<file path="src/rtl/shift_add_mult_seq.sv">
// Sequential unsigned shift-and-add multiplier that drives an external
// combinational WIDTH-bit adder and rebuilds the adder's lost carry-out.
module shift_add_mult_seq #(
  parameter int WIDTH = 16,
  parameter int CNT_W = 5
) (
  input  logic                 clk,
  input  logic                 rst,
  input  logic                 start,
  input  logic [WIDTH-1:0]     multiplicand,
  input  logic [WIDTH-1:0]     multiplier,
  output logic [WIDTH-1:0]     add_a,
  output logic [WIDTH-1:0]     add_b,
  input  logic [WIDTH-1:0]     add_sum,
  output logic                 busy,
  output logic                 done,
  output logic [2*WIDTH-1:0]   product
);

  localparam logic [CNT_W-1:0] LAST_ITER = CNT_W'(WIDTH - 1);

  typedef enum logic [1:0] {
    IDLE = 2'd0,
    RUN  = 2'd1,
    DONE = 2'd2
  } state_t;

  state_t               state;
  logic [WIDTH-1:0]     m_reg;
  logic [2*WIDTH-1:0]   p;
  logic [CNT_W-1:0]     count;
  logic                 carry;
  logic [2*WIDTH-1:0]   p_next;

  // The adder has no carry-out; a wrapped sum is smaller than add_a exactly
  // when the true sum overflowed, since add_b never exceeds 2^WIDTH-1.
  // NOTE: every always_comb output gets a value on every path, so no latch is inferred.
  always_comb begin
    add_a  = p[2*WIDTH-1:WIDTH];
    add_b  = (state == RUN && p[0]) ? m_reg : '0;
    carry  = (add_sum < add_a);
    p_next = {carry, add_sum, p[WIDTH-1:1]};
  end

  // NOTE: sequential state uses non-blocking assignments so every register
  // samples the pre-edge values, independent of statement order.
  // NOTE: all registers (operands included) are reset so an abandoned
  // multiply leaves no stale data visible on the outputs.
  always_ff @(posedge clk or posedge rst) begin
    if (rst) begin
      state   <= IDLE;
      m_reg   <= '0;
      p       <= '0;
      count   <= '0;
      product <= '0;
      busy    <= 1'b0;
      done    <= 1'b0;
    end else begin
      case (state)
        IDLE: begin
          busy <= 1'b0;
          done <= 1'b0;
          if (start) begin
            m_reg <= multiplicand;
            p     <= {{WIDTH{1'b0}}, multiplier};
            count <= '0;
            busy  <= 1'b1;
            state <= RUN;
          end
        end
        RUN: begin
          p     <= p_next;
          count <= count + 1'b1;
          if (count == LAST_ITER) begin
            product <= p_next;
            busy    <= 1'b0;
            done    <= 1'b1;
            state   <= DONE;
          end
        end
        DONE: begin
          done  <= 1'b0;
          state <= IDLE;
        end
        default: begin
          busy  <= 1'b0;
          done  <= 1'b0;
          state <= IDLE;
        end
      endcase
    end
  end

endmodule

</file>
<file path="config.mk">
export PLATFORM = asap7
export DESIGN_NAME = shift_add_mult_seq
export DESIGN_NICKNAME = d
export VERILOG_FILES = /design/src/rtl/shift_add_mult_seq.sv
export SDC_FILE = /design/constraint.sdc
export NUM_CORES = 1
export LEC_CHECK = 0
export BUFFER_PORTS_ARGS = -buffer_cell BUFx2_ASAP7_75t_R
export CORE_UTILIZATION = 47
export CORNER = BC
export DETAILED_ROUTE_END_ITERATION = 10
export PLACE_DENSITY = 0.69
export SETUP_SLACK_MARGIN = 5.0
export SKIP_LAST_GASP = 1
export SLEW_MARGIN = 20
export SYNTH_ARGS = -nofsm -noshare
export SYNTH_HDL_FRONTEND = slang
export SYNTH_SLANG_ARGS = --single-unit
</file>
<file path="constraint.sdc">
# times in ps, capacitances in fF
create_clock -name clk -period 355 [get_ports clk]
set_input_delay 71 -clock clk [delete_from_list [all_inputs] [get_ports clk]]
set_output_delay 71 -clock clk [all_outputs]
set_load 2 [all_outputs]
</file>
==> flow_metrics.py, run 1 <==
metrics = {
    "synth": {
        "synth_area_sq_um": 65.2,
        "async_reset_ff_share_pct": 100,
        "yosysWarnings": 1,
        "synthCells": 431,
        "synth.area.top_cells": "DFFASRHQNx1, OA21x2, NAND2x1",
        "synth_cell_types": 32,
        "ys_seq_area_share_pct": 51.7,
        "syn_area_per_cell_sq_um": 0.151,
        "yosysMostFrequentCell": "DFFASRHQNx1",
        "synthFlopType": "DFFASRHQNx1",
        "ys_ff_latch": 89,
        "synth_top_area_share_pct": 51.7,
        "synth_top_area_cell": "DFFASRHQNx1",
        "synthTopCellsByCount": "DFFASRHQNx1, INVx1, OA21x2",
    },
    "power_and_ir_drop": {
        "power_switching_w": 0.000723,
        "power_density_nw_per_um2": 25200,
        "internal_power_w": 0.00127,
        "vdd_ir_drop_max_mv": 6.72,
        "power.leakage_nw": 35.6,
        "seq_power_share_pct": 40.5,
        "clkPwrFrac_pct": 12.2,
        "switching_share_pct": 36.3,
        "pwr-share-comb_pct": 47.3,
    },
    "clock_tree": {
        "cts_hold_buffers": 0,
        "clock-root-buffer": "BUFx4",
        "cts_htree_levels": 3,
        "cts_sinks": 89,
        "numCtsBuffers": 9,
        "path_clk_slew_ps": 19,
        "post-cts-setup-buffer-count": 0,
        "cts_tree": "built",
        "cts.repair.resized": 0,
        "clk_path_buf_depth": 2,
        "clk_latency_ps": 48,
    },
    "global_route": {
        "grt_overflow_total": 0,
        "first_global_vias": 4436,
        "grt_use_total_pct": 8.47,
        "grt_pass1_wl_um": 2090,
        "grt_max_degree": 49,
    },
    "timing": {
        "clock_skew_ps": 3.01,
        "clock.fmax_ghz": 3.17,
        "worst_pin_slew_ps": 162,
        "timing.setup.tns_ps": 0,
        "relSlewSlack_pct": 49.5,
        "period_share_pct": 88.9,
        "setup_violations": 0,
        "slew_violations": 0,
        "rsz0062_at_grt": "no",
        "hold_viol_final": 0,
        "fin_crit_ps": 316,
    },
    "drt": {
        "drt-wirelength-per-cell_um": 1.83,
        "routed_wl_um": 1280,
        "via_count": 4519,
        "dr.pass1.iters": 3,
        "drc": 0,
        "vias_per_cell": 6.45,
        "first_iter_violations": 116,
        "ant_nets": 0,
    },
    "floorplan": {
        "num_rows": 43,
        "core_area_sq_um": 136,
        "die_area_sq_um": 190,
        "die_h_um": 13.8,
        "start_util_pct": 47.9,
        "pin_count": 117,
        "die_x_um": 13.8,
    },
    "place": {
        "io_buffer_count": 116,
        "hpwl_um": 928,
        "gp_congestion": 0.559,
    },
    "final_layout": {
        "postLayoutCoreUtil_pct": 58.0,
        "drive_above_1_share_pct": 38.2,
        "areaGrowthSynthToFinish_pct": 20.9,
        "n_antenna_cell": 0,
        "final_net_count": 661,
    },
    "critical_path": {
        "critPathArrivalTime_ps": 245,
        "r2r_slack_ps": 84,
        "cp-start-kind": "flop",
        "required_ps": 284,
        "endpoint_kind": "output pin",
        "cp_max_fo": 20,
        "crit_type": "reg2out",
    },
    "hold_path": {
        "hp-class": "in2reg",
    },
    "job": {
        "drv_cap": 0,
    },
    "status": {
        "outcome": "complete, no violations",
    },
}
per-stage QoR:
step | total power [W] | cells | worst slack (ps) | cell area, sq um | hold slack (ps)
floorplan | 0.00157 | 519 | 117 | 69.1 | 36.9
global placement | 0.00175 | 685 | 96.2 | 77.0 | 37.7
detailed placement | 0.00176 | 685 | 93.8 | 77.0 | 38.4
CTS | 0.00200 | 701 | 39.2 | 78.9 | 34.1
global route | 0.00206 | 701 | 26.9 | 78.9 | 31.8
finish | 0.00199 | 701 | 39.5 | 78.9 | 35.8
cells by family (layout without fill, tap and decap cells):
kind of cell               count (synthesis)  count (layout)  share of synthesized area, %
DFF                                       89              89                          51.7
adders and majority gates                  1               1                         0.201
buffers and inverters                    102             198                          9.68
and+or+nand+nor                           99              99                          13.6
AOI/OAI and AO/OA                        129             129                          22.3
xor gates and xnor gates                  10              10                          2.46
other                                      1              89                        0.0671
layout make-up:
class                           instances  area [sq um]
Clock buffer                           15          1.76
Clock inverter                          1        0.0875
Fill cell                             773          57.2
Inverter                               59          2.62
Multi-Input combinational cell        239          25.1
Sequential cell                        89          33.7
Tap cell                               86          2.51
Tie cell                               89          3.89
Timing Repair Buffer                  123          9.13
power by group through the flow:
stage	sequential [W]	clock, W	combinational, W
floorplan	0.000801	0	0.000767
global placement	0.000815	0	0.000937
detailed placement	0.000820	0	0.000945
CTS	0.000808	0.000247	0.000949
global route	0.000819	0.000258	0.000988
finish	0.000807	0.000243	0.000941
worst max-delay path, cell delays in order, from the launching register on:
cell	delay (ps)
DFFASRHQNx1	41
BUFx3	25
INVx1	19
OR3x1	67
NOR2x1	17
BUFx2	19
layer usage:
metal | track usage [%] | wire length [um] | vias up
M4 | 2.63 | 109 | 82
M3 | 16.3 | 622 | 276
M7 | 0 | 0 | -
M2 | 18.4 | 464 | 2471
M5 | 4.56 | 87 | 0
M6 | 0 | 0 | 0
M1 | - | - | 1690
final timing paths:
check / startpoint / to / cells after the start
worst min register to register: count[4]$_DFFE_PP0P_ / count[4]$_DFFE_PP0P_ / 1
worst min-delay path: multiplicand[13] / m_reg[13]$_DFFE_PP0P_ / 2
worst max-delay path: state[1]$_DFFE_PP0P_ / add_b[8] / 5
worst max register to register: count[0]$_DFFE_PP0P_ / product[0]$_DFFE_PP0P_ / 5
max in group asynchronous: rst / p[28]$_DFFE_PP0P_ / 3
min in group asynchronous: rst / product[12]$_DFFE_PP0P_ / 2
layout by cell type, fill, tap and decap left out, drive strengths merged:
cell type / synthesis / layout
AND3: 1 / 1
AO31: 1 / 1
AND2: 4 / 4
DFFASRHQN: 89 / 89
AO22: 3 / 3
XOR2: 9 / 9
AND5: 1 / 1
OA21: 51 / 51
OR2: 4 / 4
AO21: 5 / 5
AO211: 1 / 1
INV: 59 / 60
AO32: 17 / 17
AND4: 2 / 2
AOI211: 1 / 1
AO221: 2 / 2
OA211: 22 / 22
OR3: 18 / 18
MAJ: 1 / 1
NOR2: 16 / 16
AOI21: 21 / 21
BUF: 43 / 138
NAND2: 50 / 50
XNOR2: 1 / 1
OR4: 3 / 3
OAI21: 5 / 5
TIEHI: 1 / 89
Note: power is estimated with default switching activity, not from simulation.
==> run 2, diff against run 1 <==
--- a/config.mk
+++ b/config.mk
@@ -10,6 +10,7 @@
 export CORNER = BC
 export DETAILED_ROUTE_END_ITERATION = 10
 export PLACE_DENSITY = 0.69
+export REMOVE_ABC_BUFFERS = 1
 export SETUP_SLACK_MARGIN = 5.0
 export SKIP_LAST_GASP = 1
 export SLEW_MARGIN = 20
==> run 2 against run 1 <==
Net effect:
- combinational power about the same
- via count increased by 2.2%
- utilization down 0.25 points
- sequential power barely moved
- largest power group unchanged
==> flow_metrics.py, run 2 (synthesis results as in run 1) <==
metrics = {
    "status": {
        "outcome": "complete, no violations",
    },
    "final_layout": {
        "final_net_count": 662,
        "final_common_cell": "BUFx2",
        "drive_above_1_share_pct": 38.1,
        "areaGrowthSynthToFinish_pct": 20.4,
        "n_antenna_cell": 0,
        "fin_area_sq_um": 78.5,
        "nFillCells": 763,
        "layout_common_cells": "BUFx2, DFFASRHQNx1, TIEHIx1",
    },
    "floorplan": {
        "num_rows": 43,
        "die_x_um": 13.8,
        "die_area_sq_um": 190,
        "core_area_sq_um": 136,
        "die_h_um": 13.8,
        "start_util_pct": 47.9,
        "pin_count": 117,
    },
    "timing": {
        "rsz0062_at_grt": "no",
        "clock.fmax_ghz": 3.15,
        "timing.setup.tns_ps": 0,
        "clock_skew_ps": 3.45,
        "setup_violations": 0,
        "slew_violations": 0,
        "hold_viol_final": 0,
        "worst_pin_slew_ps": 154,
        "relSlewSlack_pct": 51.8,
        "fin_crit_ps": 317,
        "period_share_pct": 89.4,
    },
    "power_and_ir_drop": {
        "power.leakage_nw": 35.2,
        "p_total_w": 0.00196,
        "power_density_nw_per_um2": 25000,
        "vdd_ir_drop_max_mv": 6.77,
    },
    "global_route": {
        "grt_overflow_total": 0,
        "grt_pass1_wl_um": 2070,
        "grt_use_total_pct": 8.40,
        "first_global_vias": 4416,
        "grt_max_degree": 49,
    },
    "drt": {
        "vias_per_cell": 6.60,
        "via_count": 4618,
        "drc": 0,
        "routed_wl_um": 1290,
        "first_iter_violations": 71,
        "dr.pass1.iters": 2,
        "drt-wirelength-per-cell_um": 1.84,
        "ant_nets": 0,
    },
    "clock_tree": {
        "cts_hold_buffers": 0,
        "cts_tree": "built",
        "cts.repair.resized": 0,
        "clk_path_buf_depth": 2,
        "path_clk_slew_ps": 19,
        "clock-root-buffer": "BUFx4",
        "post-cts-setup-buffer-count": 0,
        "cts_htree_levels": 3,
        "numCtsBuffers": 9,
        "clk_latency_ps": 48,
        "cts_sinks": 89,
    },
    "critical_path": {
        "reg2reg_from": "count[0]$_DFFE_PP0P_",
        "cp_num_buf_inv": 3,
        "slowest_stage": "OR3x1",
        "path_delay_family": "simple AND/OR/NAND/NOR gates",
        "cpPeakStageDelay_ps": 68,
        "crit_start": "state[1]$_DFFE_PP0P_",
        "crit_type": "reg2out",
        "reg2reg_depth": 5,
        "crit_path_cell_trace": "BUFx3 -> INVx1 -> OR3x1 -> NOR2x1 -> BUFx2",
        "cp_max_fo": 20,
        "critPathArrivalTime_ps": 246,
        "critical_path_depth": 5,
        "endpoint_kind": "output pin",
        "required_ps": 284,
        "cp-start-kind": "flop",
    },
    "place": {
        "hpwl_um": 924,
        "gp_congestion": 0.539,
        "dpl_cell_area_sq_um": 77.1,
        "io_buffer_count": 116,
    },
    "hold_path": {
        "min-delay-start": "multiplicand[13]",
        "holdPathStages": 2,
        "hp-class": "in2reg",
    },
    "job": {
        "drv_cap": 0,
    },
}
==> run 2: cell count changes in the layout (fill, tap and decap cells not counted), sizes merged <==
cell	previous run	this run
INV	60	59
==> run 2: through the flow <==
step           util (%)  setup slack, ps  instances  hold WS (ps)
2_1_floorplan         -             6.94        476          36.9
3_3_place_gp       56.6             96.5        686          38.0
3_5_place_dp       56.6             92.3        686          38.2
4_1_cts            57.7             38.1        700          34.4
5_1_grt            57.7             26.5        700          32.1
6_report           57.7             37.7        700          35.7
==> run 2: final timing paths <==
check | end | slack, ps
worst min register to register | count[4]$_DFFE_PP0P_ | 38
worst max register to register | product[8]$_DFFE_PP0P_ | 80
worst min-delay path | m_reg[13]$_DFFE_PP0P_ | 36
max in group asynchronous | m_reg[0]$_DFFE_PP0P_ | 215
min in group asynchronous | product[2]$_DFFE_PP0P_ | 49
worst max-delay path | add_b[6] | 38
==> run 2: final cells by class <==
class | instances | area, sq um | share of cell area [%]
Tie cell | 89 | 3.89 | 4.96
Sequential cell | 89 | 33.7 | 43.0
Timing Repair Buffer | 124 | 9.16 | 11.7
Tap cell | 86 | 2.51 | 3.19
Multi-Input combinational cell | 239 | 25.1 | 32.0
Inverter | 59 | 2.62 | 3.34
Clock buffer | 14 | 1.49 | 1.89
==> run 2: report_power, final <==
part	total, W	leakage [nW]	internal (W)	switching [W]
logic	0.000942	23.5	0.000486	0.000456
registers	0.000807	10.6	0.000663	0.000145
clock network	0.000213	1.12	0.0000966	0.000116
total	0.00196	35.2	0.00125	0.000717
==> run 2: layer usage <==
layer / up-vias / global-route usage [%] / wire, um
M1: 1690 / - / -
M2: 2558 / 19.1 / 502
M3: 293 / 15.5 / 596
M4: 75 / 2.92 / 119
M5: 2 / 4.13 / 68
M6: 0 / 0 / 0
M7: - / 0 / 0
==> run 2: worst register-to-register path, stage by stage, from the launching register on <==
cell and delay (ps):
DFFASRHQNx1 64, OR4x1 37, OR2x2 40, OR2x6 29, INVx3 30, OA21x2 61
==> run 3, diff against run 2 <==
--- a/config.mk
+++ b/config.mk
@@ -5,10 +5,11 @@
 export SDC_FILE = /design/constraint.sdc
 export NUM_CORES = 1
 export LEC_CHECK = 0
-export BUFFER_PORTS_ARGS = -buffer_cell BUFx2_ASAP7_75t_R
+export BUFFER_PORTS_ARGS = -buffer_cell BUFx3_ASAP7_75t_R
 export CORE_UTILIZATION = 47
 export CORNER = BC
 export DETAILED_ROUTE_END_ITERATION = 10
+export GPL_TIMING_DRIVEN = 1
 export PLACE_DENSITY = 0.69
 export REMOVE_ABC_BUFFERS = 1
 export SETUP_SLACK_MARGIN = 5.0
==> run 3 against run 2 <==
Net effect:
- wire length is essentially flat
- via count shrank 1.0%
- flip-flop and latch count is the same
- critical endpoint is now add_b[0]
==> flow_metrics.py, run 3 (synthesis results as in run 1) <==
metrics = {
    "timing": {
        "clock.fmax_ghz": 3.20,
        "clock_skew_ps": 3.43,
        "timing.setup.tns_ps": 0,
        "whs_ps": 34.8,
        "relSlewSlack_pct": 55.6,
        "worst_pin_slew_ps": 142,
        "hold_viol_final": 0,
        "fin_crit_ps": 312,
        "rsz0062_at_grt": "no",
        "slew_violations": 0,
        "period_share_pct": 88.0,
        "setup_violations": 0,
    },
    "critical_path": {
        "r2r_slack_ps": 87,
        "path_delay_family": "simple AND/OR/NAND/NOR gates",
        "cpPeakStageDelay_ps": 67,
        "slowest_stage": "OR3x1",
        "cp_max_fo": 20,
        "cp-start-kind": "flop",
        "critPathArrivalTime_ps": 241,
        "crit_path_cell_trace": "BUFx3 -> INVx1 -> OR3x1 -> NOR2x1 -> BUFx3",
        "cp_num_buf_inv": 3,
        "crit_type": "reg2out",
        "endpoint_kind": "output pin",
        "required_ps": 284,
        "crit_top_cell": "BUFx3",
    },
    "floorplan": {
        "die_h_um": 13.8,
        "die_x_um": 13.8,
        "pin_count": 117,
        "die_area_sq_um": 190,
        "start_util_pct": 47.9,
        "num_rows": 43,
        "core_area_sq_um": 136,
    },
    "drt": {
        "routed_wl_um": 1290,
        "drc": 0,
        "ant_nets": 0,
        "vias_per_cell": 6.52,
        "drt-wirelength-per-cell_um": 1.83,
        "via_count": 4570,
        "dr.pass1.iters": 3,
        "first_iter_violations": 152,
    },
    "place": {
        "io_buffer_count": 116,
        "gp_congestion": 0.546,
        "hpwl_um": 904,
    },
    "global_route": {
        "grt_overflow_total": 0,
        "first_global_vias": 4317,
        "grt_use_total_pct": 8.46,
        "grt_max_degree": 49,
        "grt_pass1_wl_um": 2090,
    },
    "clock_tree": {
        "clk_path_buf_depth": 2,
        "path_clk_slew_ps": 19,
        "cts_hold_buffers": 0,
        "cts_sinks": 89,
        "numCtsBuffers": 9,
        "clock-root-buffer": "BUFx4",
        "post-cts-setup-buffer-count": 0,
        "cts_tree": "built",
        "clk_latency_ps": 48,
        "cts_htree_levels": 3,
        "cts.repair.resized": 0,
    },
    "job": {
        "drv_cap": 0,
    },
    "final_layout": {
        "final_common_cell": "BUFx3",
        "n_antenna_cell": 0,
        "nFillCells": 743,
        "areaGrowthSynthToFinish_pct": 23.6,
        "final_net_count": 661,
        "drive_above_1_share_pct": 38.2,
        "layout_common_cells": "BUFx3, DFFASRHQNx1, TIEHIx1",
    },
    "power_and_ir_drop": {
        "vdd_ir_drop_max_mv": 7.29,
        "p_total_w": 0.00206,
        "power_density_nw_per_um2": 25600,
        "power.leakage_nw": 38.2,
    },
    "status": {
        "outcome": "complete, no violations",
    },
    "hold_path": {
        "hp-class": "in2reg",
    },
}
==> run 3: changes by cell type in the layout (fill, tap and decap cells not counted), sizes merged <==
cell,before,now
INV,59,60
==> run 3: layer usage <==
layer  GRT usage [%]  wire length (um)  vias up
M5              3.50                59        0
M7                 0                 0        -
M1                 -                 -     1690
M3              16.3               613      298
M6                 0                 0        0
M2              19.0               479     2509
M4              2.98               133       73
==> run 3: path summary, 6_finish.rpt <==
check | from | to | cells past startpoint
hold reg to reg | count[4]$_DFFE_PP0P_ | count[4]$_DFFE_PP0P_ | 1
max in group asynchronous | rst | product[9]$_DFFE_PP0P_ | 3
hold / removal | multiplicand[13] | m_reg[13]$_DFFE_PP0P_ | 2
min in group asynchronous | rst | product[3]$_DFFE_PP0P_ | 2
setup / recovery | state[1]$_DFFE_PP0P_ | add_b[0] | 5
setup reg to reg | count[0]$_DFFE_PP0P_ | product[0]$_DFFE_PP0P_ | 5
==> run 3: cell type report <==
class / count / area (sq um) / share of cell area, %
Clock buffer: 15 / 1.82 / 2.26
Clock inverter: 1 / 0.0729 / 0.0904
Inverter: 59 / 2.62 / 3.26
Multi-Input combinational cell: 239 / 25.1 / 31.2
Sequential cell: 89 / 33.7 / 41.9
Tap cell: 86 / 2.51 / 3.11
Tie cell: 89 / 3.89 / 4.83
Timing Repair Buffer: 123 / 10.8 / 13.4
==> run 3: worst register-to-register path, stage by stage, from the launching register on <==
cell	delay, ps
DFFASRHQNx1	65
OR4x1	37
OR2x2	40
OR2x6	29
INVx3	40
OA21x2	44
==> run 3: power by group <==
group	internal [W]	switching, W	leakage (nW)
Sequential	0.000662	0.000143	10.6
Clock	0.000126	0.000123	1.51
Combinational	0.000545	0.000463	26.0
Total	0.00133	0.000729	38.2
==> run 3: per-stage QoR <==
stage / worst slack [ps] / cells / util [%] / area [sq um]
2_1_floorplan: 6.94 / 476 / - / 65.4
3_3_place_gp: 95.8 / 685 / 57.9 / 78.7
3_5_place_dp: 95.7 / 685 / 57.9 / 78.7
4_1_cts: 42.3 / 701 / 59.3 / 80.6
5_1_grt: 31.3 / 701 / 59.3 / 80.6
6_report: 42.5 / 701 / 59.3 / 80.6
